This run uses the IHP SG13G2 PDK with a modified .lib file. The gates' delay, capacitance and power values were changed, so the results differ from those of the original IHP SG13G2. The other PDK files (.lef, .gds, wire RC) are unchanged.

File: config.mk
export PLATFORM = ihp-sg13g2
export DESIGN_NAME = alu_op_sequencer_flat
export DESIGN_NICKNAME = d
export VERILOG_FILES = /design/src/rtl/alu_ctrl_pkg.sv /design/src/rtl/alu_op_sequencer_if.sv /design/src/rtl/alu_lat_counter.sv /design/src/rtl/alu_op_sequencer.sv /design/src/flat_wrapper.sv
export SDC_FILE = /design/constraint.sdc
export NUM_CORES = 1
export LEC_CHECK = 0
export BUFFER_PORTS_ARGS = -buffer_cell sg13g2_buf_2
export CORE_UTILIZATION = 49
export CTS_CLUSTER_SIZE = 4
export DETAILED_ROUTE_END_ITERATION = 7
export GPL_ROUTABILITY_DRIVEN = 0
export LIB_FILES = /design/modified/sg13g2_stdcell_typ_1p20V_25C.lib
export PLACE_DENSITY = 0.9
export SLEW_MARGIN = 40
export SYNTH_ARGS = -nofsm -noshare
export SYNTH_HDL_FRONTEND = slang
export SYNTH_SLANG_ARGS = --single-unit
File: constraint.sdc
create_clock -name clk -period 3.4 [get_ports clk]
set_input_delay 0.34 -clock clk [delete_from_list [all_inputs] [get_ports clk]]
set_output_delay 0.34 -clock clk [all_outputs]
set_load 0.01 [all_outputs]
File: src/rtl/alu_ctrl_pkg.sv
// Shared opcode and FSM state encodings for the ALU operation sequencer.
package alu_ctrl_pkg;

  localparam logic [4:0] OP_ADD  = 5'd0;
  localparam logic [4:0] OP_SUB  = 5'd1;
  localparam logic [4:0] OP_DIV  = 5'd2;
  localparam logic [4:0] OP_AND  = 5'd3;
  localparam logic [4:0] OP_OR   = 5'd4;
  localparam logic [4:0] OP_XOR  = 5'd5;
  localparam logic [4:0] OP_MUL  = 5'd6;
  localparam logic [4:0] OP_LAST = 5'd6;

  localparam logic [1:0] ST_IDLE = 2'd0;
  localparam logic [1:0] ST_RUN  = 2'd1;
  localparam logic [1:0] ST_DONE = 2'd2;

  function automatic logic op_legal(input logic [4:0] op);
    return op <= OP_LAST;
  endfunction

endpackage

File: src/rtl/alu_op_sequencer_if.sv
// Request/result handshake bundle between the control unit and the sequencer.
interface alu_op_sequencer_if #(parameter int unsigned WORD = 32);

  logic            in_valid;
  logic            in_ready;
  logic [4:0]      in_op;
  logic [WORD-1:0] in_a;
  logic [WORD-1:0] in_b;
  logic            out_valid;
  logic            out_ready;
  logic [WORD-1:0] res_lo;
  logic [WORD-1:0] res_hi;
  logic            res_err;

  modport master (
    output in_valid, in_op, in_a, in_b, out_ready,
    input  in_ready, out_valid, res_lo, res_hi, res_err
  );

  modport slave (
    input  in_valid, in_op, in_a, in_b, out_ready,
    output in_ready, out_valid, res_lo, res_hi, res_err
  );

endinterface

File: src/rtl/alu_lat_counter.sv
// Loadable down-counter with zero flag; saturates at zero rather than wrapping.
module alu_lat_counter #(
  parameter int unsigned CNT_W = 5
) (
  input  logic             clk,
  input  logic             clr,
  input  logic             load,
  input  logic [CNT_W-1:0] load_val,
  input  logic             dec,
  output logic             zero
);

  logic [CNT_W-1:0] cnt;

  always_ff @(posedge clk or posedge clr) begin
    if (clr) begin
      cnt <= '0;
    end else if (load) begin
      cnt <= load_val;
    end else if (dec && (cnt != '0)) begin
      cnt <= cnt - CNT_W'(1);
    end
  end

  assign zero = (cnt == '0);

endmodule

File: src/rtl/alu_op_sequencer.sv
// Sequences one request at a time through the ALU: holds operands for the op's
// latency, captures ALU_low/ALU_high and presents the result over valid/ready.
module alu_op_sequencer
  import alu_ctrl_pkg::*;
#(
  parameter int unsigned WORD    = 32,
  parameter int unsigned LAT_ALU = 2,
  parameter int unsigned LAT_DIV = 4,
  parameter int unsigned LAT_MUL = 18,
  parameter int unsigned CNT_W   = 5
) (
  input  logic            clk,
  input  logic            clr,
  alu_op_sequencer_if.slave bus,
  output logic [4:0]      alu_sel,
  output logic [WORD-1:0] alu_a,
  output logic [WORD-1:0] alu_b,
  input  logic [WORD-1:0] alu_low,
  input  logic [WORD-1:0] alu_high,
  output logic            busy
);

  logic [1:0]       state;
  logic             accept;
  logic             op_bad;
  logic             err_pend;
  logic [CNT_W-1:0] lat_val;
  logic             cnt_zero;
  logic [WORD-1:0]  res_lo_q;
  logic [WORD-1:0]  res_hi_q;
  logic             res_err_q;
  logic             out_valid_q;

  assign accept = bus.in_valid && (state == ST_IDLE);
  assign op_bad = !op_legal(bus.in_op) ||
                  ((bus.in_op == OP_DIV) && (bus.in_b == '0));

  // Rejected requests take one RUN cycle so their result appears at k+1,
  // the same timing a one-cycle op would have.
  always_comb begin
    lat_val = '0;
    if (!op_bad) begin
      case (bus.in_op)
        OP_DIV:  lat_val = CNT_W'(LAT_DIV - 1);
        OP_MUL:  lat_val = CNT_W'(LAT_MUL - 1);
        default: lat_val = CNT_W'(LAT_ALU - 1);
      endcase
    end
  end

  alu_lat_counter #(
    .CNT_W (CNT_W)
  ) u_lat_counter (
    .clk      (clk),
    .clr      (clr),
    .load     (accept),
    .load_val (lat_val),
    .dec      (state == ST_RUN),
    .zero     (cnt_zero)
  );

  always_ff @(posedge clk or posedge clr) begin
    if (clr) begin
      state       <= ST_IDLE;
      err_pend    <= 1'b0;
      alu_sel     <= '0;
      alu_a       <= '0;
      alu_b       <= '0;
      res_lo_q    <= '0;
      res_hi_q    <= '0;
      res_err_q   <= 1'b0;
      out_valid_q <= 1'b0;
    end else begin
      case (state)
        ST_IDLE: begin
          if (accept) begin
            state    <= ST_RUN;
            err_pend <= op_bad;
            if (!op_bad) begin
              alu_sel <= bus.in_op;
              alu_a   <= bus.in_a;
              alu_b   <= bus.in_b;
            end
          end
        end
        ST_RUN: begin
          if (cnt_zero) begin
            state       <= ST_DONE;
            out_valid_q <= 1'b1;
            res_err_q   <= err_pend;
            res_lo_q    <= err_pend ? '0 : alu_low;
            res_hi_q    <= err_pend ? '0 : alu_high;
          end
        end
        ST_DONE: begin
          if (bus.out_ready) begin
            out_valid_q <= 1'b0;
            state       <= ST_IDLE;
          end
        end
        default: state <= ST_IDLE;
      endcase
    end
  end

  assign bus.in_ready  = (state == ST_IDLE);
  assign bus.out_valid = out_valid_q;
  assign bus.res_lo    = res_lo_q;
  assign bus.res_hi    = res_hi_q;
  assign bus.res_err   = res_err_q;
  assign busy          = (state != ST_IDLE);

endmodule

File: src/flat_wrapper.sv
// flat-port wrapper written by rule: the top's interface ports become plain ports
module alu_op_sequencer_flat import alu_ctrl_pkg::*;
#(
  parameter int unsigned WORD    = 32,
  parameter int unsigned LAT_ALU = 2,
  parameter int unsigned LAT_DIV = 4,
  parameter int unsigned LAT_MUL = 18,
  parameter int unsigned CNT_W   = 5
)
  (clk, clr, alu_sel, alu_a, alu_b, alu_low, alu_high, busy, bus_in_valid, bus_in_op, bus_in_a, bus_in_b, bus_out_ready, bus_in_ready, bus_out_valid, bus_res_lo, bus_res_hi, bus_res_err);
  alu_op_sequencer_if #(.WORD(WORD)) bus_i ();
  input  logic clk;
  input  logic clr;
  output logic [4:0] alu_sel;
  output logic [WORD-1:0] alu_a;
  output logic [WORD-1:0] alu_b;
  input  logic [WORD-1:0] alu_low;
  input  logic [WORD-1:0] alu_high;
  output logic busy;
  input wire logic [$bits(bus_i.in_valid)-1:0] bus_in_valid;
  input wire logic [$bits(bus_i.in_op)-1:0] bus_in_op;
  input wire logic [$bits(bus_i.in_a)-1:0] bus_in_a;
  input wire logic [$bits(bus_i.in_b)-1:0] bus_in_b;
  input wire logic [$bits(bus_i.out_ready)-1:0] bus_out_ready;
  output wire logic [$bits(bus_i.in_ready)-1:0] bus_in_ready;
  output wire logic [$bits(bus_i.out_valid)-1:0] bus_out_valid;
  output wire logic [$bits(bus_i.res_lo)-1:0] bus_res_lo;
  output wire logic [$bits(bus_i.res_hi)-1:0] bus_res_hi;
  output wire logic [$bits(bus_i.res_err)-1:0] bus_res_err;
  assign bus_i.in_valid = bus_in_valid;
  assign bus_i.in_op = bus_in_op;
  assign bus_i.in_a = bus_in_a;
  assign bus_i.in_b = bus_in_b;
  assign bus_i.out_ready = bus_out_ready;
  assign bus_in_ready = bus_i.in_ready;
  assign bus_out_valid = bus_i.out_valid;
  assign bus_res_lo = bus_i.res_lo;
  assign bus_res_hi = bus_i.res_hi;
  assign bus_res_err = bus_i.res_err;
  alu_op_sequencer #(.WORD(WORD), .LAT_ALU(LAT_ALU), .LAT_DIV(LAT_DIV), .LAT_MUL(LAT_MUL), .CNT_W(CNT_W)) u_core (.clk(clk), .clr(clr), .bus(bus_i), .alu_sel(alu_sel), .alu_a(alu_a), .alu_b(alu_b), .alu_low(alu_low), .alu_high(alu_high), .busy(busy));
endmodule
File: ihp-sg13g2_excerpts/config.mk
# From ihp-sg13g2/config.mk (excerpt)
# A value set with ?= is a default, which the design's own settings replace.
export DONT_USE_CELLS += \
sg13g2_lgcp_1 \
sg13g2_sighold \
sg13g2_slgcp_1 \
sg13g2_dfrbp_2
export IO_PLACER_V ?= Metal2
export IO_PLACER_H ?= Metal3
export CORE_MARGIN ?= 17.5
export PLACE_DENSITY ?= 0.65
export MIN_ROUTING_LAYER    ?= Metal2
export MAX_ROUTING_LAYER    ?= Metal5
File: ihp-sg13g2_excerpts/tech.lef
# From ihp-sg13g2/lef/sg13g2_tech.lef (excerpt)
LAYER Metal1
  TYPE ROUTING ;
  DIRECTION HORIZONTAL ;
  PITCH 0.42 ;
  WIDTH 0.16 ;
END Metal1
LAYER Metal2
  TYPE ROUTING ;
  DIRECTION VERTICAL ;
  PITCH 0.48 ;
  WIDTH 0.20 ;
END Metal2
LAYER Metal3
  TYPE ROUTING ;
  DIRECTION HORIZONTAL ;
  PITCH 0.42 ;
  WIDTH 0.20 ;
END Metal3
LAYER Metal4
  TYPE ROUTING ;
  DIRECTION VERTICAL ;
  PITCH 0.48 ;
  WIDTH 0.20 ;
END Metal4
LAYER Metal5
  TYPE ROUTING ;
  DIRECTION HORIZONTAL ;
  PITCH 0.42 ;
  WIDTH 0.20 ;
END Metal5
# From ihp-sg13g2/lef/sg13g2_stdcell.lef (excerpt)
SITE CoreSite
  CLASS CORE ;
  SIZE 0.48 BY 3.78 ;
END CoreSite
File: ihp-sg13g2_excerpts/setRC.tcl
# From ihp-sg13g2/setRC.tcl (excerpt)
# kohm/um and pF/um, for estimates until the routed wires are extracted.
set_layer_rc -layer Metal2 -resistance 2.53519E-03 -capacitance 1.69121E-04
set_layer_rc -layer Metal3 -resistance 1.54329E-03 -capacitance 1.82832E-04
set_layer_rc -layer Metal4 -resistance 6.31424E-04 -capacitance 1.66454E-04
set_layer_rc -layer Metal5 -resistance 6.84051E-04 -capacitance 8.57431E-05
set_wire_rc -signal -resistance 2.07259E-03 -capacitance 1.73072E-04
set_wire_rc -clock -resistance 2.48603E-03 -capacitance 1.44812E-04
File: ihp-sg13g2_excerpts/modified/cells.lib
/* modified .lib (not the original values) */
/* An excerpt, not the whole library; the values are the modified ones that the flow read. It holds,
   for a selection of cell families, the type with the most instances after synthesis (run 1). It
   also covers part of the worst setup path after layout (run 1). Delay tables are given for some
   arcs of that path, cut to the rows and columns near its slews and loads. Of an arc's conditions,
   only those that set its delay on the path are kept. Further tables are examples, with their first
   few index points only. Everything else is left out. */
/* /design/modified/sg13g2_stdcell_typ_1p20V_25C.lib (modified) */
library (sg13g2_stdcell_typ_1p20V_25C) {
  delay_model : table_lookup;
  capacitive_load_unit (1,pf);
  leakage_power_unit : "1pW";
  time_unit : "1ns";
  voltage_unit : "1V";
  nom_voltage : 1.2;
  power_lut_template (POWER_7x7ds1) {
    variable_1 : input_transition_time;
    variable_2 : total_output_net_capacitance;
  }
  lu_table_template (TIMING_DELAY_7x7ds1) {
    variable_1 : input_net_transition;
    variable_2 : total_output_net_capacitance;
  }
  power_lut_template (passive_POWER_7x1ds1) {
    variable_1 : input_transition_time;
  }
  cell (sg13g2_a21oi_1) {
    area : 9.072;
    cell_leakage_power : 92.7264;
    pin (Y) {
      direction : "output";
      function : "!((A1*A2)+B1)";
      max_capacitance : 0.3;
      timing () {
        related_pin : "A1";
        timing_sense : negative_unate;
        timing_type : combinational;
        cell_rise (TIMING_DELAY_7x7ds1) {
          index_1 ("0.0186, 0.0966, 0.174");
          index_2 ("0.001, 0.0234");
          values ( \
            "0.0304916, 0.116157", \
            "0.0472211, 0.137255", \
            "0.0563788, 0.154994" \
          );
        }
      }
    }
    pin (A1) {
      direction : "input";
      capacitance : 0.00280295;
    }
    pin (A2) {
      direction : "input";
      capacitance : 0.00283603;
    }
    pin (B1) {
      direction : "input";
      capacitance : 0.00267681;
    }
  }
  cell (sg13g2_and2_1) {
    area : 9.072;
    cell_leakage_power : 210.543;
    pin (X) {
      direction : "output";
      function : "(A*B)";
      max_capacitance : 0.3;
      timing () {
        related_pin : "B";
        timing_sense : positive_unate;
        timing_type : combinational;
        cell_rise (TIMING_DELAY_7x7ds1) {
          index_1 ("0.0186, 0.0966");
          index_2 ("0.039, 0.0648, 0.108");
          values ( \
            "0.108145, 0.150399, 0.220986", \
            "0.126885, 0.169156, 0.239834" \
          );
        }
      }
    }
    pin (A) {
      direction : "input";
      capacitance : 0.00233916;
    }
    pin (B) {
      direction : "input";
      capacitance : 0.00233323;
    }
  }
  cell (sg13g2_buf_1) {
    area : 7.2576;
    cell_leakage_power : 100.388;
    pin (X) {
      direction : "output";
      function : "A";
      max_capacitance : 0.3;
      timing () {
        related_pin : "A";
        timing_sense : positive_unate;
        timing_type : combinational;
        cell_rise (TIMING_DELAY_7x7ds1) {
          index_1 ("0.0186, 0.0966, 0.174, 0.3294");
          index_2 ("0.039, 0.0648");
          values ( \
            "0.0794455, 0.115409", \
            "0.0964375, 0.132345", \
            "0.107172, 0.14314", \
            "0.123093, 0.158898" \
          );
        }
      }
    }
    pin (A) {
      direction : "input";
      capacitance : 0.00221812;
    }
  }
  cell (sg13g2_dfrbpq_1) {
    area : 48.9888;
    cell_leakage_power : 617.724;
    pin (Q) {
      direction : "output";
      function : "IQ";
      max_capacitance : 0.3;
      timing () {
        related_pin : "CLK";
        timing_sense : non_unate;
        timing_type : rising_edge;
        cell_fall (TIMING_DELAY_7x7ds1) {
          index_1 ("0.0186, 0.0966, 0.174");
          index_2 ("0.001, 0.0234, 0.039, 0.0648");
          values ( \
            "0.126514, 0.171477, 0.199859, 0.246704", \
            "0.157353, 0.202419, 0.230914, 0.277735", \
            "0.178085, 0.223128, 0.251592, 0.298397" \
          );
        }
      }
    }
    pin (CLK) {
      direction : "input";
      capacitance : 0.00312974;
      internal_power () {
        rise_power (passive_POWER_7x1ds1) {
          index_1 ("0.0186, 0.0966");
          values ( \
            "0.0122619, 0.0118332" \
          );
        }
      }
    }
    pin (D) {
      direction : "input";
      capacitance : 0.00160417;
    }
    pin (RESET_B) {
      direction : "input";
      capacitance : 0.00574793;
    }
    ff (IQ,IQN) {
      clear : "RESET_B'";
      clocked_on : "CLK";
      next_state : "D";
    }
  }
  cell (sg13g2_inv_1) {
    area : 5.4432;
    cell_leakage_power : 80.6441;
    pin (Y) {
      direction : "output";
      function : "!(A)";
      max_capacitance : 0.3;
      timing () {
        related_pin : "A";
        timing_sense : negative_unate;
        timing_type : combinational;
        cell_rise (TIMING_DELAY_7x7ds1) {
          index_1 ("0.0186, 0.0966");
          index_2 ("0.001, 0.0234, 0.039");
          values ( \
            "0.0150122, 0.0619747, 0.09354", \
            "0.0290784, 0.0929867, 0.12581" \
          );
        }
      }
    }
    pin (A) {
      direction : "input";
      capacitance : 0.00358431;
    }
  }
  cell (sg13g2_mux2_1) {
    area : 18.144;
    cell_leakage_power : 332.558;
    pin (X) {
      direction : "output";
      function : "(!S*A0)+(S*A1)";
      max_capacitance : 0.3;
      timing () {
        related_pin : "S";
        timing_sense : negative_unate;
        timing_type : combinational;
        when : "(A0 * !A1)";
        cell_fall (TIMING_DELAY_7x7ds1) {
          index_1 ("0.0966, 0.174, 0.3294");
          index_2 ("0.001, 0.0234, 0.039");
          values ( \
            "0.142753, 0.197538, 0.227624", \
            "0.160411, 0.215097, 0.245307", \
            "0.185739, 0.240503, 0.270631" \
          );
        }
      }
      internal_power () {
        related_pin : "S";
        rise_power (POWER_7x7ds1) {
          index_1 ("0.0186, 0.0966, 0.174");
          index_2 ("0.001, 0.0234");
          values ( \
            "0.0126167, 0.0131457", \
            "0.0124897, 0.012992", \
            "0.0124464, 0.0128502" \
          );
        }
      }
    }
    pin (A0) {
      direction : "input";
      capacitance : 0.00344788;
    }
    pin (A1) {
      direction : "input";
      capacitance : 0.00357692;
    }
    pin (S) {
      direction : "input";
      capacitance : 0.00626238;
    }
  }
  cell (sg13g2_nand2_1) {
    area : 7.2576;
    cell_leakage_power : 121.056;
    pin (Y) {
      direction : "output";
      function : "!(A*B)";
      max_capacitance : 0.3;
      timing () {
        related_pin : "A";
        timing_sense : negative_unate;
        timing_type : combinational;
        cell_fall (TIMING_DELAY_7x7ds1) {
          index_1 ("0.0966, 0.174, 0.3294");
          index_2 ("0.001, 0.0234");
          values ( \
            "0.0481674, 0.150695", \
            "0.0598532, 0.18309", \
            "0.0758339, 0.234011" \
          );
        }
      }
      internal_power () {
        related_pin : "B";
        rise_power (POWER_7x7ds1) {
          index_1 ("0.0186, 0.0966, 0.174");
          index_2 ("0.001, 0.0234, 0.039");
          values ( \
            "0.00166879, 0.00179501, 0.0017739", \
            "0.00153828, 0.00167855, 0.001683", \
            "0.00163781, 0.0016258, 0.00165754" \
          );
        }
      }
    }
    pin (A) {
      direction : "input";
      capacitance : 0.00369399;
    }
    pin (B) {
      direction : "input";
      capacitance : 0.00381199;
    }
  }
  cell (sg13g2_nor2_1) {
    area : 7.2576;
    cell_leakage_power : 87.0697;
    pin (Y) {
      direction : "output";
      function : "!(A+B)";
      max_capacitance : 0.3;
      timing () {
        related_pin : "B";
        timing_sense : negative_unate;
        timing_type : combinational;
        cell_rise (TIMING_DELAY_7x7ds1) {
          index_1 ("0.0186, 0.0966, 0.174");
          index_2 ("0.001, 0.0234, 0.039, 0.0648, 0.108");
          values ( \
            "0.0202029, 0.0956939, 0.147047, 0.231524, 0.37303", \
            "0.0332414, 0.115817, 0.167227, 0.25203, 0.393774", \
            "0.0402843, 0.134776, 0.18692, 0.271682, 0.413389" \
          );
        }
      }
    }
    pin (A) {
      direction : "input";
      capacitance : 0.00380085;
    }
    pin (B) {
      direction : "input";
      capacitance : 0.00364882;
    }
  }
  cell (sg13g2_o21ai_1) {
    area : 9.072;
    cell_leakage_power : 205.157;
    pin (Y) {
      direction : "output";
      function : "!((A1+A2)*B1)";
      max_capacitance : 0.3;
      timing () {
        related_pin : "A1";
        timing_sense : negative_unate;
        timing_type : combinational;
        cell_rise (TIMING_DELAY_7x7ds1) {
          index_1 ("0.0186, 0.0966, 0.174");
          index_2 ("0.001, 0.0234, 0.039");
          values ( \
            "0.0441154, 0.147594, 0.218449", \
            "0.0629299, 0.168981, 0.240024", \
            "0.0751634, 0.187285, 0.258587" \
          );
        }
      }
    }
    pin (A1) {
      direction : "input";
      capacitance : 0.00367499;
    }
    pin (A2) {
      direction : "input";
      capacitance : 0.00364125;
    }
    pin (B1) {
      direction : "input";
      capacitance : 0.0034985;
    }
  }
  cell (sg13g2_or2_1) {
    area : 9.072;
    cell_leakage_power : 164.3;
    pin (X) {
      direction : "output";
      function : "(A+B)";
      max_capacitance : 0.3;
      timing () {
        related_pin : "A";
        timing_sense : positive_unate;
        timing_type : combinational;
        cell_rise (TIMING_DELAY_7x7ds1) {
          index_1 ("0.0186, 0.0966, 0.174");
          index_2 ("0.001, 0.0234");
          values ( \
            "0.030438, 0.0660641", \
            "0.0505064, 0.0864151", \
            "0.0634484, 0.0998266" \
          );
        }
      }
    }
    pin (A) {
      direction : "input";
      capacitance : 0.00316;
    }
    pin (B) {
      direction : "input";
      capacitance : 0.00294031;
    }
  }
  cell (sg13g2_xnor2_1) {
    area : 14.5152;
    cell_leakage_power : 260.988;
    pin (Y) {
      direction : "output";
      function : "!(A^B)";
      max_capacitance : 0.3;
      timing () {
        related_pin : "A";
        timing_sense : non_unate;
        timing_type : combinational;
        cell_rise (TIMING_DELAY_7x7ds1) {
          index_1 ("0.0186, 0.0966");
          index_2 ("0.001, 0.0234, 0.039");
          values ( \
            "0.027742, 0.0950716, 0.140937", \
            "0.0417883, 0.111477, 0.157528" \
          );
        }
      }
    }
    pin (A) {
      direction : "input";
      capacitance : 0.00685858;
    }
    pin (B) {
      direction : "input";
      capacitance : 0.00620774;
    }
  }
}
Results with the modified .lib:
Word level (Yosys, flattened, before mapping)
Cells that the tools add are included.

cells by class
  reduce and logical (&&, ||, !) cells = 17
  bitwise logic cells = 1
  equality and inequality tests = 7
  multiplexer cells = 13
  add/sub/neg operators = 1
  magnitude comparators = 1

operator list
  cell                                                                              count
  32-bit two-way mux                                                                2
  32-bit logical NOT                                                                1
  5-bit two-way mux                                                                 3
  5-bit one-hot mux with 2 select lines                                             1
  3-bit AND reduction                                                               3
  2-bit two-way mux                                                                 3
  2-bit one-hot mux with 3 select lines                                             1
  2-bit nonzero test                                                                3
  5-bit by 2-bit == test with 1-bit output, second input constant                   1
  5-bit by 3-bit == test with 1-bit output, second input constant                   1
  5-bit by 3-bit less-or-equal comparator with 1-bit output, second input constant  1
  5-bit logical NOT                                                                 1
  5-bit nonzero test                                                                1
  5-bit by 1-bit subtractor with 5-bit output, second input constant                1
  2-bit by 1-bit != test with 1-bit output, second input constant                   2
  2-bit AND reduction                                                               2
  1-bit logical AND                                                                 3
  2-bit by 1-bit == test with 1-bit output, second input constant                   1
  2-bit == test, second input constant                                              1
  2-bit logical NOT                                                                 1
  1-bit two-way mux                                                                 2
  2-bit != test, second input constant                                              1
  1-bit one-hot mux with 2 select lines                                             1
  1-bit logical NOT                                                                 1
  2 further kinds                                                                   2

word-level totals
  output and inout port bits = 137
  input bits = 137
  register bits after elaboration = 143
  word-level logic and storage cells = 50

Longest topological paths before layout
Gate-level depths: netlist (run 1).

  depth in word-level cells = 5
  depth in mapped cells = 10
  gate-level depth less buffers = 5

Hierarchy
From an unflattened synthesis (run 1), not the netlist that was laid out.

unflattened totals
  cells, all modules = 508
  area total of the unflattened synthesis = 10717.6 µm²

modules (own cells, without submodules)
  module            cells each  instances  seq. area each (µm²)  area each (µm²)
  alu_op_sequencer  471         1          6760.5                10175.2
  alu_lat_counter   37          1          244.9                 542.5

Worst setup path before layout (run 1)
Ideal clock, no wire load.

  path kind = input to register
  start point = input port bus_in_b[3]
  end point = register u_core.alu_a[10]
  path slack = 2.425 ns
  data required time = 3.305 ns
  path buffers = 3
  library setup time = 0.095 ns
  stages on the path = 8
  data arrival time = 0.880 ns
  cells stage by stage = nor4_1 > nand4_1 > nor3_2 > nor2_1 > buf_4 > buf_16 > buf_16 > mux2_1

on the way
  cells in the longest elaborated chain, start to end = 5

RTL lines
  what                                  line                    RTL
  start, declared                       flat_wrapper.sv:23      input wire logic [$bits(bus_i.in_b)-1:0] bus_in_b;
  32-bit logical NOT                    alu_op_sequencer.sv:36  ((bus.in_op == OP_DIV) && (bus.in_b == '0));
  1-bit logical AND                     alu_op_sequencer.sv:36
  1-bit logical OR                      alu_op_sequencer.sv:35  assign op_bad = !op_legal(bus.in_op) ||
  1-bit NOT (no source line)            n/a
  3-bit AND reduction (no source line)  n/a
  end signal, assigned                  alu_op_sequencer.sv:81  alu_a <= bus.in_a;
  end, declared                         alu_op_sequencer.sv:16  output logic [WORD-1:0] alu_a,

No other way between the ends.
A chain may end at the register's enable or synchronous reset.

Worst setup path in the final report (run 1)
  start point = register u_core.state[1]
  end point = register u_core.alu_b[6]

on the way
  cells in the longest elaborated chain, start to end = 3

RTL lines
  what                                    line                                            RTL
  start, declared                         alu_op_sequencer.sv:23                          logic [1:0] state;
  start signal, assigned                  alu_op_sequencer.sv:64                          state <= ST_IDLE;
  start signal, assigned                  alu_op_sequencer.sv:77                          state <= ST_RUN;
  start signal, assigned                  alu_op_sequencer.sv:88                          state <= ST_DONE;
  2-bit logical NOT *                     alu_op_sequencer.sv:34, alu_op_sequencer.sv:74
  1-bit logical AND                       alu_op_sequencer.sv:34                          assign accept = bus.in_valid && (state == ST_IDLE);
  3-bit AND reduction (no source line) *  n/a
  end signal, assigned                    alu_op_sequencer.sv:82                          alu_b <= bus.in_b;
  end, declared                           alu_op_sequencer.sv:17                          output logic [WORD-1:0] alu_b,

Mark *: on every way between the ends. The rest lies on a longest branch, timed or not.

Use of the excerpt's cells after synthesis (run 1)
instances and area
  library cell                   count  area of all instances (µm²)
  dfrbpq_1                       143    7005.4
  nand2_1                        139    1008.8
  o21ai_1                        75     680.4
  mux2_1                         63     1143.1
  buf_1                          14     101.6
  inv_1                          10     54.4
  nor2_1                         9      65.3
  a21oi_1                        7      63.5
  or2_1                          4      36.3
  and2_1                         3      27.2
  xnor2_1                        1      14.5
  types not in the excerpt (14)  51     645.9
  total                          519    10846.4

Cell delays on the worst setup path of the routed design (run 1)
Extracted parasitics: loads include the wires, and delays are computed at the effective capacitance, not at the whole load.

start of the path
  path kind = register to register
  clock arrival at the launching flip-flop = 0.1614 ns

arcs
  library cell  timing arc  edges       wire delay to the input (ns)  slew at the input (ns)  fanout  output load (pF)  arc delay (ns)
  dfrbpq_1      CLK->Q      rise->fall  0.0000                        0.0128                  7       0.0380            0.1951
  nor2_1        B->Y        fall->rise  0.0007                        0.0998                  3       0.0170            0.0926
  and2_1        B->X        rise->rise  0.0001                        0.0919                  7       0.0391            0.1252
  nand2_1       A->Y        rise->fall  0.0013                        0.0976                  2       0.0096            0.0876
  nor2_1        B->Y        fall->rise  0.0001                        0.0689                  7       0.0445            0.1777
  buf_1         A->X        rise->rise  0.0007                        0.2132                  6       0.0419            0.1149
  buf_1         A->X        rise->rise  0.0004                        0.0881                  7       0.0465            0.1048
  buf_1         A->X        rise->rise  0.0004                        0.0972                  7       0.0537            0.1166
  mux2_1        S->X        rise->fall  0.0002                        0.1116                  1       0.0036            0.1524

at the end point
  data arrival time = 1.3323 ns
  data required time = 3.4622 ns
  path slack = 2.1300 ns

Results with the modified .lib:
==> impl_metrics.prom, run 1 <==
# TYPE chip_impl_metric gauge
chip_impl_info{name="run_status",value="finished with violations"} 1
chip_impl_info{name="violations",value="fanout limit"} 1
chip_impl_metric{name="timing.final.crit_share",unit="%"} 37.4
chip_impl_metric{name="clock_tree_buffer_depth",unit=""} 3
chip_impl_metric{name="totalWireLength",unit="µm"} 26300
chip_impl_metric{name="fillers",unit=""} 905
chip_impl_metric{name="die_area",unit="µm²"} 33800
chip_impl_metric{name="ys_ff_latch",unit=""} 143
chip_impl_metric{name="design.core.area",unit="µm²"} 21300
chip_impl_metric{name="vias_per_cell",unit=""} 5.67
chip_impl_metric{name="setup-tns-final",unit="ns"} 0
chip_impl_info{name="rr_endpoint",value="u_core.alu_b[6]$_DFFE_PP0P_"} 1
chip_impl_metric{name="antennaDiodeCount",unit=""} 0
chip_impl_metric{name="switching_share",unit="%"} 24.6
chip_impl_metric{name="reg2reg_setup_slack",unit="ns"} 2.13
chip_impl_metric{name="post-route-util",unit="%"} 70.3
chip_impl_info{name="unrepaired_setup_endpoints_after_global_routing",value="no"} 1
chip_impl_metric{name="finalHoldViolCount",unit=""} 0
chip_impl_metric{name="wl_per_cell",unit="µm"} 29.7
chip_impl_metric{name="cts-htree-levels",unit=""} 5
chip_impl_info{name="clk_root_buffer_cell",value="sg13g2_buf_8"} 1
chip_impl_metric{name="grt_util_all_layers",unit="%"} 10.2
chip_impl_info{name="start_kind",value="flop"} 1
chip_impl_metric{name="power.combinational.fraction",unit="%"} 23.7
chip_impl_metric{name="initial_antenna_violation_count",unit=""} 0
chip_impl_info{name="worst_path_max_delay_cell",value="sg13g2_dfrbpq_1"} 1
chip_impl_metric{name="cts_hold_buffers",unit=""} 0
chip_impl_metric{name="ys_seq_area_share",unit="%"} 64.6
chip_impl_metric{name="p_switching",unit="mW"} 1.96
chip_impl_metric{name="well_tap_count",unit=""} 0
chip_impl_metric{name="grt_remaining_overflow",unit=""} 0
chip_impl_metric{name="synthesis.area_per_instance",unit="µm²"} 20.9
chip_impl_metric{name="post_synth_inst_count",unit=""} 519
chip_impl_metric{name="fin_worst_skew",unit="ns"} 0.00348
chip_impl_metric{name="detail_route.first_pass.iterations",unit=""} 4
chip_impl_metric{name="ctsResizeCount",unit=""} 0
chip_impl_info{name="crit_path_cell_trace",value="nor2_1 -> and2_1 -> nand2_1 -> nor2_1 -> buf_1 -> buf_1 -> buf_1 -> mux2_1"} 1
chip_impl_metric{name="ir_drop",unit="µV"} 4350
chip_impl_metric{name="setup_viol",unit=""} 0
chip_impl_metric{name="final_hold_slack",unit="ns"} 0.208
chip_impl_metric{name="cp_max_fanout",unit=""} 7
chip_impl_metric{name="skew_pair_late_insertion_delay",unit="ns"} 0.16
chip_impl_info{name="mostFrequentLayoutCell",value="sg13g2_buf_2"} 1
chip_impl_metric{name="initialDrtViolationCount",unit=""} 209
chip_impl_info{name="worstReg2RegStart",value="u_core.state[1]$_DFFE_PP0P_"} 1
chip_impl_metric{name="period_needed",unit="ns"} 1.27
chip_impl_metric{name="drv.max_cap_violation_count",unit=""} 0
chip_impl_metric{name="hold_depth",unit=""} 1
chip_impl_metric{name="yosysWarnings",unit=""} 1
chip_impl_metric{name="timing_max_transition_violations_final",unit=""} 0
chip_impl_info{name="timing.hold.worst_endpoint",value="u_core.alu_sel[4]$_DFFE_PP0P_"} 1
chip_impl_info{name="cts_tree",value="done"} 1
chip_impl_metric{name="width_of_the_die",unit="µm"} 184
chip_impl_metric{name="clock_network_fraction_of_design_power",unit="%"} 25.1
chip_impl_metric{name="syn-cell-area",unit="µm²"} 10800
chip_impl_metric{name="post_route_cells_drive_above_1_share",unit="%"} 36.8
chip_impl_metric{name="drv_fanout",unit=""} 1
chip_impl_metric{name="placedInstanceArea",unit="µm²"} 13400
chip_impl_metric{name="required",unit="ns"} 3.46
chip_impl_info{name="end_kind",value="flop"} 1
chip_impl_info{name="netlist_top_cells_area",value="sg13g2_dfrbpq_1, sg13g2_mux2_1, sg13g2_nand2_1"} 1
chip_impl_metric{name="worst-path-buf-inv",unit=""} 3
chip_impl_info{name="post-synth-top-area-cell",value="sg13g2_dfrbpq_1"} 1
chip_impl_metric{name="synth_nets",unit=""} 656
chip_impl_metric{name="port_buffer_cells",unit=""} 273
chip_impl_info{name="critical_path_class",value="flop to flop"} 1
chip_impl_metric{name="power_frac_seq",unit="%"} 51.2
chip_impl_metric{name="cpPeakStageDelay",unit="ns"} 0.20
chip_impl_metric{name="netlist-cell-type-count",unit=""} 25
chip_impl_metric{name="fp.dieH",unit="µm"} 184
chip_impl_metric{name="synth.top_cell.area_share",unit="%"} 64.6
chip_impl_metric{name="nNetsFinal",unit=""} 1010
chip_impl_info{name="timing.critical_path.mode_cell",value="sg13g2_buf_1"} 1
chip_impl_metric{name="postCtsSetupBuffers",unit=""} 0
chip_impl_metric{name="routed-via-count",unit=""} 5025
chip_impl_metric{name="postLayoutCellArea",unit="µm²"} 15000
chip_impl_metric{name="cts.clk_slew.worst_paths",unit="ns"} 0.01
chip_impl_metric{name="dpl.hpwl",unit="µm"} 20800
chip_impl_metric{name="grt_max_degree",unit=""} 17
chip_impl_metric{name="drc",unit=""} 0
chip_impl_metric{name="route.antenna.remaining_nets",unit=""} 0
chip_impl_metric{name="first_global_vias",unit=""} 5358
chip_impl_info{name="holdCritPathClass",value="flop to flop"} 1
chip_impl_metric{name="pin_count",unit=""} 274
chip_impl_metric{name="p_leak",unit="nW"} 489
chip_impl_metric{name="row_count",unit=""} 38
chip_impl_metric{name="power_per_cell_area",unit="nW/µm²"} 530
chip_impl_metric{name="cts_sinks",unit=""} 143
chip_impl_metric{name="worstPathArrival",unit="ns"} 1.33
chip_impl_metric{name="slew-limit-headroom",unit="%"} 91.5
chip_impl_metric{name="floorplan.initialDensity",unit="%"} 50.9
chip_impl_metric{name="timing.reg2reg.worst_path_depth",unit=""} 8
chip_impl_metric{name="tightest_slew",unit="ns"} 0.213
chip_impl_info{name="most_frequent_cells_in_the_layout",value="sg13g2_buf_2, sg13g2_dfrbpq_1, sg13g2_nand2_1"} 1
chip_impl_metric{name="cts_inserted_buffers",unit=""} 49
chip_impl_metric{name="area_delta_synth_final",unit="%"} 38.2
chip_impl_metric{name="wire_length_of_the_first_global_routing_pass",unit="µm"} 38900
chip_impl_info{name="hold_start",value="u_core.alu_sel[4]$_DFFE_PP0P_"} 1
chip_impl_info{name="critPathTopFamily",value="simple AND/OR/NAND/NOR gates"} 1
chip_impl_metric{name="power_report.internal_total",unit="mW"} 5.99
chip_impl_metric{name="max_clock_freq",unit="MHz"} 787
final cells by class:
cell class	count	area (µm²)	share of cell area, %
Timing Repair Buffer	337	2940	19.6
Clock buffer	49	1500	10.0
Multi-Input combinational cell	332	3400	22.7
Clock inverter	15	81.6	0.545
Sequential cell	143	7010	46.7
Inverter	10	54.4	0.363
worst reg2reg max path, delay by kind of cell, from the launching register on:
family	cells	stage delay, ns
simple gates	4	0.49
mux	1	0.15
flops	1	0.20
buf+inv	3	0.35
power groups by stage:
| stage | Clock (mW) | Sequential, mW | Combinational, mW |
|---|---|---|---|
| 6_report | 2.00 | 4.07 | 1.88 |
| 5_1_grt | 2.09 | 4.13 | 2.03 |
| 4_1_cts | 2.01 | 4.07 | 1.89 |
| 3_5_place_dp | 0 | 4.06 | 1.87 |
| 3_3_place_gp | 0 | 4.04 | 1.81 |
| 2_1_floorplan | 0 | 4.17 | 0.835 |
stage by stage:
stage	total power, mW	setup WS, ns	instances
6_report	7.95	2.13	886
5_1_grt	8.25	2.02	886
4_1_cts	7.97	2.10	886
3_5_place_dp	5.93	2.00	822
3_3_place_gp	5.85	2.04	822
2_1_floorplan	5.00	0.934	519
per-layer routing:
metal / vias to the layer above / wire length (µm) / GRT usage, %
Metal1: 2586 / - / -
Metal3: 70 / 12800 / 17.4
Metal2: 2369 / 13300 / 24.0
Metal4: 0 / 309 / 0
Metal5: - / 0 / 0
sequential cells by signal, indices dropped and copies added, names as in the netlist:
signal and cells:
u_core.u_lat_counter.cnt 5, u_core.bus.res_lo 32, u_core.err_pend 1, u_core.alu_b 32, u_core.state 2, u_core.bus.res_err 1, u_core.bus.out_valid 1, u_core.alu_a 32
u_core.alu_sel 5, u_core.bus.res_hi 32
kinds of logic after synthesis:
| logic type | after synthesis | share of synthesized area, % |
|---|---|---|
| AND/OR/NAND/NOR | 183 | 13.5 |
| flip-flops | 143 | 64.6 |
| AO/OA/AOI/OAI | 85 | 7.18 |
| multiplexers | 63 | 10.5 |
| buffers and inverters | 44 | 4.08 |
| XOR/XNOR | 1 | 0.134 |
worst max path at each step:
stage	from	endpoint	slack, ns	depth (start not counted)
global placement	bus_in_b[0]	u_core.alu_b[1]$_DFFE_PP0P_	2.04	9
floorplan	clr	u_core.alu_a[0]$_DFFE_PP0P_	0.93	1
detailed placement	bus_in_b[0]	u_core.alu_b[6]$_DFFE_PP0P_	2.00	9
CTS	u_core.state[1]$_DFFE_PP0P_	u_core.alu_b[6]$_DFFE_PP0P_	2.10	8
finish	u_core.state[1]$_DFFE_PP0P_	u_core.alu_b[6]$_DFFE_PP0P_	2.13	8
global route	u_core.state[1]$_DFFE_PP0P_	u_core.alu_b[6]$_DFFE_PP0P_	2.02	8
cells in the mapped netlist:
cell / number
sg13g2_dfrbpq_1: 143
sg13g2_nand2_1: 139
sg13g2_o21ai_1: 75
sg13g2_mux2_1: 63
sg13g2_buf_1: 14
sg13g2_buf_2: 12
sg13g2_inv_1: 10
sg13g2_nor2_1: 9
sg13g2_a21oi_1: 7
sg13g2_nor4_1: 7
sg13g2_buf_4: 6
sg13g2_nand2b_1: 4
sg13g2_nor2b_1: 4
sg13g2_nor3_1: 4
sg13g2_or2_1: 4
sg13g2_and2_1: 3
sg13g2_nand4_1: 3
sg13g2_nor4_2: 3
sg13g2_a22oi_1: 2
sg13g2_buf_16: 2
sg13g2_a21o_1: 1
sg13g2_and3_1: 1
sg13g2_nand3b_1: 1
sg13g2_nor3_2: 1
sg13g2_xnor2_1: 1
No activity file was read; power rests on OpenSTA's default activity.
==> inputs of run 2 (changes only) <==
--- a/config.mk
+++ b/config.mk
@@ -6,12 +6,12 @@
 export NUM_CORES = 1
 export LEC_CHECK = 0
 export BUFFER_PORTS_ARGS = -buffer_cell sg13g2_buf_2
-export CORE_UTILIZATION = 49
+export CORE_UTILIZATION = 44
 export CTS_CLUSTER_SIZE = 4
 export DETAILED_ROUTE_END_ITERATION = 7
 export GPL_ROUTABILITY_DRIVEN = 0
 export LIB_FILES = /design/modified/sg13g2_stdcell_typ_1p20V_25C.lib
-export PLACE_DENSITY = 0.9
+export PLACE_DENSITY = 0.86
 export SLEW_MARGIN = 40
 export SYNTH_ARGS = -nofsm -noshare
 export SYNTH_HDL_FRONTEND = slang
==> constraint.sdc (replaced) <==
create_clock -name clk -period 1.1 [get_ports clk]
set_input_delay 0.11 -clock clk [delete_from_list [all_inputs] [get_ports clk]]
set_output_delay 0.11 -clock clk [all_outputs]
set_load 0.01 [all_outputs]
Results with the modified .lib:
==> run 2 against run 1 <==
The run still ends with fanout limit unresolved. Wire length decreased by 6.0%. Global-route usage shrank 1.4 points. Worst setup slack got worse by 2.0 ns. Combinational power rose to 3.0 times the previous value. Sequential share of layout area decreased by 0.35 points. Flip-flop and latch count did not move. Clock-buffer cell count unchanged. Sequential power rose to 3.1 times the previous value. Clock skew increased by 0.0062 ns. First-iteration DRC count down 13%. Critical endpoint is now u_core.alu_a[17]$_DFFE_PP0P_. Largest cell class unchanged. Largest power group unchanged. Highest routed layer unchanged.
==> impl_metrics.prom, run 2 (synthesis results as in run 1) <==
# TYPE chip_impl_metric gauge
chip_impl_info{name="run_status",value="finished with violations"} 1
chip_impl_info{name="violations",value="fanout limit"} 1
chip_impl_info{name="most_frequent_cells_in_the_layout",value="sg13g2_buf_2, sg13g2_dfrbpq_1, sg13g2_nand2_1"} 1
chip_impl_info{name="crit_path_cell_trace",value="nor2_1 -> and2_1 -> nand2_1 -> nor2_1 -> buf_4 -> buf_1 -> mux2_1"} 1
chip_impl_metric{name="area_delta_synth_final",unit="%"} 39.2
chip_impl_metric{name="worstPathArrival",unit="ns"} 1.05
chip_impl_metric{name="power_report.internal_total",unit="mW"} 18.6
chip_impl_metric{name="row_count",unit=""} 41
chip_impl_metric{name="reg2reg_setup_slack",unit="ns"} 0.12
chip_impl_metric{name="drv.max_cap_violation_count",unit=""} 0
chip_impl_metric{name="detail_route.first_pass.iterations",unit=""} 4
chip_impl_metric{name="nNetsFinal",unit=""} 1022
chip_impl_metric{name="dpl.hpwl",unit="µm"} 20300
chip_impl_metric{name="die_area",unit="µm²"} 36900
chip_impl_metric{name="pin_count",unit=""} 274
chip_impl_metric{name="floorplan.initialDensity",unit="%"} 44.7
chip_impl_info{name="end_kind",value="flop"} 1
chip_impl_metric{name="seqCellArea",unit="µm²"} 7010
chip_impl_info{name="mostFrequentLayoutCell",value="sg13g2_buf_2"} 1
chip_impl_metric{name="routed-via-count",unit=""} 4815
chip_impl_metric{name="vias_per_cell",unit=""} 5.36
chip_impl_metric{name="drv_fanout",unit=""} 1
chip_impl_metric{name="fp.dieH",unit="µm"} 192
chip_impl_metric{name="grt_remaining_overflow",unit=""} 0
chip_impl_metric{name="period_needed",unit="ns"} 0.984
chip_impl_info{name="timing.hold.worst_endpoint",value="u_core.state[1]$_DFFE_PP0P_"} 1
chip_impl_info{name="critical_path.startpoint",value="u_core.state[0]$_DFFE_PP0P_"} 1
chip_impl_metric{name="initial_antenna_violation_count",unit=""} 0
chip_impl_info{name="holdCritPathClass",value="primary input to flop"} 1
chip_impl_metric{name="post_route_cells_drive_above_1_share",unit="%"} 37.3
chip_impl_metric{name="route.antenna.remaining_nets",unit=""} 0
chip_impl_metric{name="ctsResizeCount",unit=""} 0
chip_impl_metric{name="skew_pair_late_insertion_delay",unit="ns"} 0.17
chip_impl_metric{name="cts_sinks",unit=""} 143
chip_impl_metric{name="clock_tree_buffer_depth",unit=""} 3
chip_impl_metric{name="first_global_vias",unit=""} 5223
chip_impl_metric{name="wire_length_of_the_first_global_routing_pass",unit="µm"} 37000
chip_impl_metric{name="design.core.area",unit="µm²"} 24300
chip_impl_metric{name="tightest_slew",unit="ns"} 0.138
chip_impl_info{name="rr_endpoint",value="u_core.alu_a[17]$_DFFE_PP0P_"} 1
chip_impl_info{name="critical_path_class",value="flop to flop"} 1
chip_impl_metric{name="grt_max_degree",unit=""} 17
chip_impl_metric{name="cts_inserted_buffers",unit=""} 49
chip_impl_metric{name="area_used_by_multi_input_combinational_logic",unit="µm²"} 3400
chip_impl_metric{name="cts-htree-levels",unit=""} 5
chip_impl_metric{name="timing.reg2reg.worst_path_depth",unit=""} 7
chip_impl_metric{name="fillers",unit=""} 1160
chip_impl_metric{name="drc",unit=""} 0
chip_impl_metric{name="hold_depth",unit=""} 2
chip_impl_metric{name="final_hold_slack",unit="ns"} 0.0568
chip_impl_metric{name="finalHoldViolCount",unit=""} 0
chip_impl_metric{name="slew-limit-headroom",unit="%"} 94.5
chip_impl_metric{name="cp_max_fanout",unit=""} 8
chip_impl_metric{name="p_switching",unit="mW"} 5.81
chip_impl_metric{name="power_frac_seq",unit="%"} 51.5
chip_impl_metric{name="worst-path-buf-inv",unit=""} 2
chip_impl_metric{name="grt_util_all_layers",unit="%"} 8.83
chip_impl_metric{name="totalWireLength",unit="µm"} 24800
chip_impl_metric{name="setup_viol",unit=""} 0
chip_impl_metric{name="power_per_cell_area",unit="nW/µm²"} 1610
chip_impl_metric{name="antennaDiodeCount",unit=""} 0
chip_impl_info{name="critPathTopFamily",value="simple AND/OR/NAND/NOR gates"} 1
chip_impl_metric{name="ir_drop",unit="µV"} 15600
chip_impl_metric{name="port_buffer_cells",unit=""} 273
chip_impl_info{name="timing.critical_path.mode_cell",value="sg13g2_nor2_1"} 1
chip_impl_info{name="clk_root_buffer_cell",value="sg13g2_buf_8"} 1
chip_impl_metric{name="cts_hold_buffers",unit=""} 0
chip_impl_metric{name="switching_share",unit="%"} 23.8
chip_impl_metric{name="initialDrtViolationCount",unit=""} 181
chip_impl_metric{name="max_clock_freq",unit="MHz"} 1020
chip_impl_metric{name="fin_worst_skew",unit="ns"} 0.00969
chip_impl_metric{name="postCtsSetupBuffers",unit=""} 0
chip_impl_metric{name="timing.final.crit_share",unit="%"} 89.5
chip_impl_metric{name="timing_max_transition_violations_final",unit=""} 0
chip_impl_metric{name="required",unit="ns"} 1.17
chip_impl_info{name="worst_path_max_delay_cell",value="sg13g2_dfrbpq_1"} 1
chip_impl_metric{name="well_tap_count",unit=""} 0
chip_impl_info{name="cts_tree",value="done"} 1
chip_impl_metric{name="cts.clk_slew.worst_paths",unit="ns"} 0.01
chip_impl_metric{name="clock_network_fraction_of_design_power",unit="%"} 25.1
chip_impl_info{name="worstReg2RegStart",value="u_core.state[0]$_DFFE_PP0P_"} 1
chip_impl_metric{name="setup-tns-final",unit="ns"} 0
chip_impl_metric{name="p_leak",unit="nW"} 625
chip_impl_metric{name="power.combinational.fraction",unit="%"} 23.4
chip_impl_metric{name="cpPeakStageDelay",unit="ns"} 0.16
chip_impl_info{name="unrepaired_setup_endpoints_after_global_routing",value="no"} 1
chip_impl_info{name="start_kind",value="flop"} 1
chip_impl_metric{name="wl_per_cell",unit="µm"} 27.6
chip_impl_info{name="hold_start",value="bus_out_ready"} 1
chip_impl_metric{name="width_of_the_die",unit="µm"} 192
==> run 2: routing by layer <==
metal   vias to the layer above  global-route usage [%]  routed length [µm]
Metal5                        -                       0                   0
Metal2                     2143                    21.3               13100
Metal1                     2606                       -                   -
Metal3                       66                    14.5               11200
Metal4                        0                   0.230                 438
==> run 2: cell type report <==
cell class / instances / area share, %
Sequential cell: 143 / 46.4
Inverter: 10 / 0.397
Clock buffer: 49 / 9.96
Clock inverter: 15 / 0.541
Timing Repair Buffer: 349 / 20.2
Multi-Input combinational cell: 332 / 22.5
==> run 2: how the worst max path moves through the flow <==
| stage | to | slack, ns | cells past startpoint |
|---|---|---|---|
| 2_1_floorplan | u_core.alu_a[0]$_DFFE_PP0P_ | 0.33 | 1 |
| 5_1_grt | u_core.alu_a[5]$_DFFE_PP0P_ | 0.07 | 7 |
| 6_report | u_core.alu_a[17]$_DFFE_PP0P_ | 0.12 | 7 |
| 3_3_place_gp | u_core.alu_a[9]$_DFFE_PP0P_ | 0.18 | 9 |
| 3_5_place_dp | u_core.alu_a[9]$_DFFE_PP0P_ | 0.12 | 7 |
| 4_1_cts | u_core.alu_a[9]$_DFFE_PP0P_ | 0.12 | 7 |
==> run 2: worst reg2reg max path: cells and delay by family, from the launching register on <==
family	cells	stage delay (ns)
multiplexers	1	0.15
flip-flops	1	0.16
AND/OR/NAND/NOR	4	0.41
buffers and inverters	2	0.18
==> run 2: power by group through the flow <==
stage                     registers [mW]  logic [mW]  clock network, mW
after floorplan                     12.8        2.58                  0
after global placement              12.5        5.60                  0
after detailed placement            12.6        5.75                  0
after CTS                           12.6        5.76               6.19
after global routing                12.8        6.24               6.43
final                               12.5        5.70               6.12
==> run 2: stage by stage <==
step | std cells | utilization [%] | power [mW] | instance area, µm² | worst slack (ns)
floorplan | 519 | - | 15.4 | 10900 | 0.327
global placement | 834 | 55.7 | 18.1 | 13500 | 0.182
detailed placement | 834 | 55.7 | 18.3 | 13500 | 0.121
CTS | 898 | 62.3 | 24.5 | 15100 | 0.120
global route | 898 | 62.3 | 25.4 | 15100 | 0.0705
finish | 898 | 62.3 | 24.4 | 15100 | 0.116
==> inputs of run 3 (changes only) <==
--- a/config.mk
+++ b/config.mk
@@ -5,6 +5,7 @@
 export SDC_FILE = /design/constraint.sdc
 export NUM_CORES = 1
 export LEC_CHECK = 0
+export ABC_AREA = 1
 export BUFFER_PORTS_ARGS = -buffer_cell sg13g2_buf_2
 export CORE_UTILIZATION = 44
 export CTS_CLUSTER_SIZE = 4
==> constraint.sdc (replaced) <==
create_clock -name clk -period 1.1 [get_ports clk]
set_input_delay 0.11 -clock clk [delete_from_list [all_inputs] [get_ports clk]]
set_output_delay 0.11 -clock clk [all_outputs]
set_load 0.02 [all_outputs]
Results with the modified .lib:
==> run 3 against run 2 <==
The flow still finishes with violations (fanout limit). Wire length is 3.5% higher. Synthesized area is 0.79% higher. Power fell by 8.8%. Critical path type unchanged. Largest cell class unchanged. Largest power group unchanged.
==> impl_metrics.prom, run 3 <==
# TYPE chip_impl_metric gauge
chip_impl_info{name="worstReg2RegStart",value="u_core.u_lat_counter.cnt[0]$_DFFE_PP0P_"} 1
chip_impl_metric{name="timing.reg2reg.worst_path_depth",unit=""} 10
chip_impl_info{name="post-synth-top-area-cell",value="sg13g2_dfrbpq_1"} 1
chip_impl_metric{name="worstPathArrival",unit="ns"} 0.99
chip_impl_info{name="synth_top_cells_by_count",value="sg13g2_dfrbpq_1, sg13g2_nor2_1, sg13g2_inv_1"} 1
chip_impl_metric{name="skew_pair_late_insertion_delay",unit="ns"} 0.16
chip_impl_info{name="unrepaired_setup_endpoints_after_global_routing",value="no"} 1
chip_impl_metric{name="vias_per_cell",unit=""} 5.10
chip_impl_metric{name="wire_length_of_the_first_global_routing_pass",unit="µm"} 38300
chip_impl_metric{name="width_of_the_die",unit="µm"} 193
chip_impl_metric{name="grt_remaining_overflow",unit=""} 0
chip_impl_info{name="post-synth-top-count-cell",value="sg13g2_dfrbpq_1"} 1
chip_impl_metric{name="design.core.area",unit="µm²"} 24300
chip_impl_metric{name="syn-cell-area",unit="µm²"} 10900
chip_impl_metric{name="synth.top_cell.area_share",unit="%"} 64.1
chip_impl_metric{name="required",unit="ns"} 1.17
chip_impl_metric{name="drv_fanout",unit=""} 1
chip_impl_metric{name="hold_depth",unit=""} 3
chip_impl_metric{name="drc",unit=""} 0
chip_impl_metric{name="tightest_slew",unit="ns"} 0.134
chip_impl_metric{name="compound_gate_portion_of_the_synthesized_area",unit="%"} 13.7
chip_impl_info{name="netlist_top_cells_area",value="sg13g2_dfrbpq_1, sg13g2_a21o_1, sg13g2_nor2_1"} 1
chip_impl_metric{name="slew-limit-headroom",unit="%"} 94.7
chip_impl_metric{name="initial_antenna_violation_count",unit=""} 0
chip_impl_metric{name="synth_xor_area_share",unit="%"} 0.266
chip_impl_info{name="timing.hold.worst_endpoint",value="u_core.alu_a[31]$_DFFE_PP0P_"} 1
chip_impl_metric{name="setup-tns-final",unit="ns"} 0
chip_impl_metric{name="cts.clk_slew.worst_paths",unit="ns"} 0.01
chip_impl_metric{name="fp.dieH",unit="µm"} 193
chip_impl_info{name="rr_endpoint",value="u_core.bus.res_lo[27]$_DFFE_PP0P_"} 1
chip_impl_metric{name="synthesis.area_per_instance",unit="µm²"} 18.4
chip_impl_metric{name="wl_per_cell",unit="µm"} 26.5
chip_impl_metric{name="synthSimpleGateAreaFrac",unit="%"} 14.6
chip_impl_info{name="start_kind",value="flop"} 1
chip_impl_metric{name="post-route-util",unit="%"} 62.3
chip_impl_metric{name="detail_route.first_pass.iterations",unit=""} 4
chip_impl_metric{name="pin_count",unit=""} 274
chip_impl_info{name="combinational_family_with_the_most_area_after_synthesis",value="simple AND/OR/NAND/NOR gates"} 1
chip_impl_metric{name="cts_hold_buffers",unit=""} 0
chip_impl_metric{name="netlist-cell-type-count",unit=""} 22
chip_impl_metric{name="nNetsFinal",unit=""} 1093
chip_impl_metric{name="setup_viol",unit=""} 0
chip_impl_metric{name="ir_drop",unit="µV"} 12400
chip_impl_info{name="critical_path_class",value="flop to flop"} 1
chip_impl_info{name="run_status",value="finished with violations"} 1
chip_impl_metric{name="max_clock_freq",unit="MHz"} 1080
chip_impl_metric{name="p_leak",unit="nW"} 599
chip_impl_metric{name="drv.max_cap_violation_count",unit=""} 0
chip_impl_metric{name="floorplan.initialDensity",unit="%"} 44.9
chip_impl_info{name="cts_tree",value="done"} 1
chip_impl_metric{name="power_per_cell_area",unit="nW/µm²"} 1470
chip_impl_info{name="most_frequent_cells_in_the_layout",value="sg13g2_buf_2, sg13g2_dfrbpq_1, sg13g2_inv_1, sg13g2_nor2_1, sg13g2_a21oi_1"} 1
chip_impl_metric{name="ys_ff_latch",unit=""} 143
chip_impl_metric{name="synth_nets",unit=""} 732
chip_impl_info{name="synth_top_flop_cell",value="sg13g2_dfrbpq_1"} 1
chip_impl_metric{name="timing.final.crit_share",unit="%"} 84.1
chip_impl_metric{name="muxShareOfSynthArea",unit="%"} 0
chip_impl_metric{name="cts_inserted_buffers",unit=""} 49
chip_impl_info{name="hold_start",value="bus_in_a[31]"} 1
chip_impl_metric{name="period_needed",unit="ns"} 0.925
chip_impl_metric{name="fillers",unit=""} 1210
chip_impl_info{name="mostFrequentLayoutCell",value="sg13g2_buf_2"} 1
chip_impl_metric{name="ctsResizeCount",unit=""} 0
chip_impl_info{name="clk_root_buffer_cell",value="sg13g2_buf_8"} 1
chip_impl_metric{name="cts_sinks",unit=""} 143
chip_impl_metric{name="die_area",unit="µm²"} 37100
chip_impl_metric{name="row_count",unit=""} 41
chip_impl_metric{name="totalWireLength",unit="µm"} 25600
chip_impl_metric{name="grt_util_all_layers",unit="%"} 9.11
chip_impl_metric{name="reg2reg_setup_slack",unit="ns"} 0.17
chip_impl_metric{name="first_global_vias",unit=""} 5463
chip_impl_metric{name="route.antenna.remaining_nets",unit=""} 0
chip_impl_metric{name="dpl.hpwl",unit="µm"} 20500
chip_impl_metric{name="area_delta_synth_final",unit="%"} 38.7
chip_impl_metric{name="routed-via-count",unit=""} 4944
chip_impl_metric{name="timing_max_transition_violations_final",unit=""} 0
chip_impl_info{name="worst_path_max_delay_cell",value="sg13g2_dfrbpq_1"} 1
chip_impl_metric{name="post_synth_inst_count",unit=""} 595
chip_impl_metric{name="cpPeakStageDelay",unit="ns"} 0.16
chip_impl_metric{name="ys_seq_area_share",unit="%"} 64.1
chip_impl_metric{name="well_tap_count",unit=""} 0
chip_impl_metric{name="postCtsSetupBuffers",unit=""} 0
chip_impl_info{name="holdCritPathClass",value="primary input to flop"} 1
chip_impl_info{name="violations",value="fanout limit"} 1
chip_impl_metric{name="fin_worst_skew",unit="ns"} 0.00499
chip_impl_metric{name="clock_tree_buffer_depth",unit=""} 3
chip_impl_metric{name="cp_max_fanout",unit=""} 8
chip_impl_info{name="end_kind",value="flop"} 1
chip_impl_metric{name="post_route_cells_drive_above_1_share",unit="%"} 34.9
chip_impl_metric{name="antennaDiodeCount",unit=""} 0
chip_impl_metric{name="initialDrtViolationCount",unit=""} 173
chip_impl_metric{name="port_buffer_cells",unit=""} 273
chip_impl_metric{name="finalHoldViolCount",unit=""} 0
chip_impl_metric{name="cts-htree-levels",unit=""} 5
chip_impl_metric{name="yosysWarnings",unit=""} 1
chip_impl_metric{name="grt_max_degree",unit=""} 17
chip_impl_info{name="crit_path_cell_trace",value="nor2_1 -> inv_1 -> nor2_2 -> nand2b_2 -> nor3_2 -> nand2_1 -> inv_1 -> buf_1 -> buf_1 -> a21o_1"} 1
run 3: changes by cell type in the layout (fill, tap and decap cells not counted), moves of 4 or more:
cell	previous run	this run
sg13g2_a21o_1	1	65
sg13g2_a21oi_1	7	73
sg13g2_buf_1	68	57
sg13g2_inv_1	24	99
sg13g2_mux2_1	63	0
sg13g2_nand2_1	139	13
sg13g2_nand2b_1	4	0
sg13g2_nor2_1	9	99
sg13g2_nor2b_1	4	69
sg13g2_nor4_1	7	2
sg13g2_o21ai_1	75	1
run 3: worst max-delay path by stage:
stage,start,to,slack (ns),cells after the start
floorplan,clr,u_core.alu_a[0]$_DFFE_PP0P_,0.33,1
global placement,bus_in_op[1],u_core.alu_b[25]$_DFFE_PP0P_,0.22,13
detailed placement,bus_in_op[1],u_core.alu_a[24]$_DFFE_PP0P_,0.19,12
CTS,u_core.u_lat_counter.cnt[0]$_DFFE_PP0P_,u_core.bus.res_lo[30]$_DFFE_PP0P_,0.19,10
global route,u_core.u_lat_counter.cnt[0]$_DFFE_PP0P_,u_core.bus.res_lo[30]$_DFFE_PP0P_,0.09,10
finish,u_core.u_lat_counter.cnt[0]$_DFFE_PP0P_,u_core.bus.res_lo[27]$_DFFE_PP0P_,0.17,10
run 3: cell type report:
cell class / instances / area [µm²] / share of cell area, %
repair buffers: 339 / 2980 / 19.6
inverters: 86 / 475 / 3.13
flip-flops and latches: 143 / 7010 / 46.2
multi-input cells: 337 / 3120 / 20.6
clock buffers: 49 / 1500 / 9.92
clock inverters: 15 / 81.6 / 0.538
run 3: metrics by stage:
step / area, µm² / worst slack, ns / hold WS, ns / cells / power, mW
floorplan: 10900 / 0.327 / 0.180 / 595 / 13.9
global placement: 13600 / 0.221 / 0.200 / 905 / 16.0
detailed placement: 13600 / 0.189 / 0.202 / 905 / 16.1
CTS: 15200 / 0.188 / 0.0345 / 969 / 22.3
global route: 15200 / 0.0864 / 0.0350 / 969 / 23.1
finish: 15200 / 0.175 / 0.0490 / 969 / 22.2
run 3: worst max-delay path, delay by kind of cell, from the launching register on:
kind | cells | cell delay, ns
AO/OA/AOI/OAI | 1 | 0.09
AND/OR/NAND/NOR | 5 | 0.30
buffers and inverters | 4 | 0.28
flip-flops | 1 | 0.16
run 3: power breakdown:
part / switching (mW) / internal, mW / total [mW]
Combinational: 2.78 / 1.91 / 4.68
Sequential: 0.713 / 10.7 / 11.4
Clock: 1.90 / 4.25 / 6.15
Total: 5.39 / 16.8 / 22.2
run 3: cell families (layout without fill, tap and decap cells):
group,count (synthesis),in the layout
XOR/XNOR,2,2
flip-flops,143,143
AND/OR/NAND/NOR,196,196
buffers and inverters,115,489
AO/OA/AOI/OAI,139,139
run 3: metal layers:
layer	wire length (µm)	vias to the layer above	GRT usage, %
Metal1	-	2719	-
Metal2	12600	2181	20.5
Metal3	12900	39	16.3
Metal5	42	-	0
Metal4	126	5	0
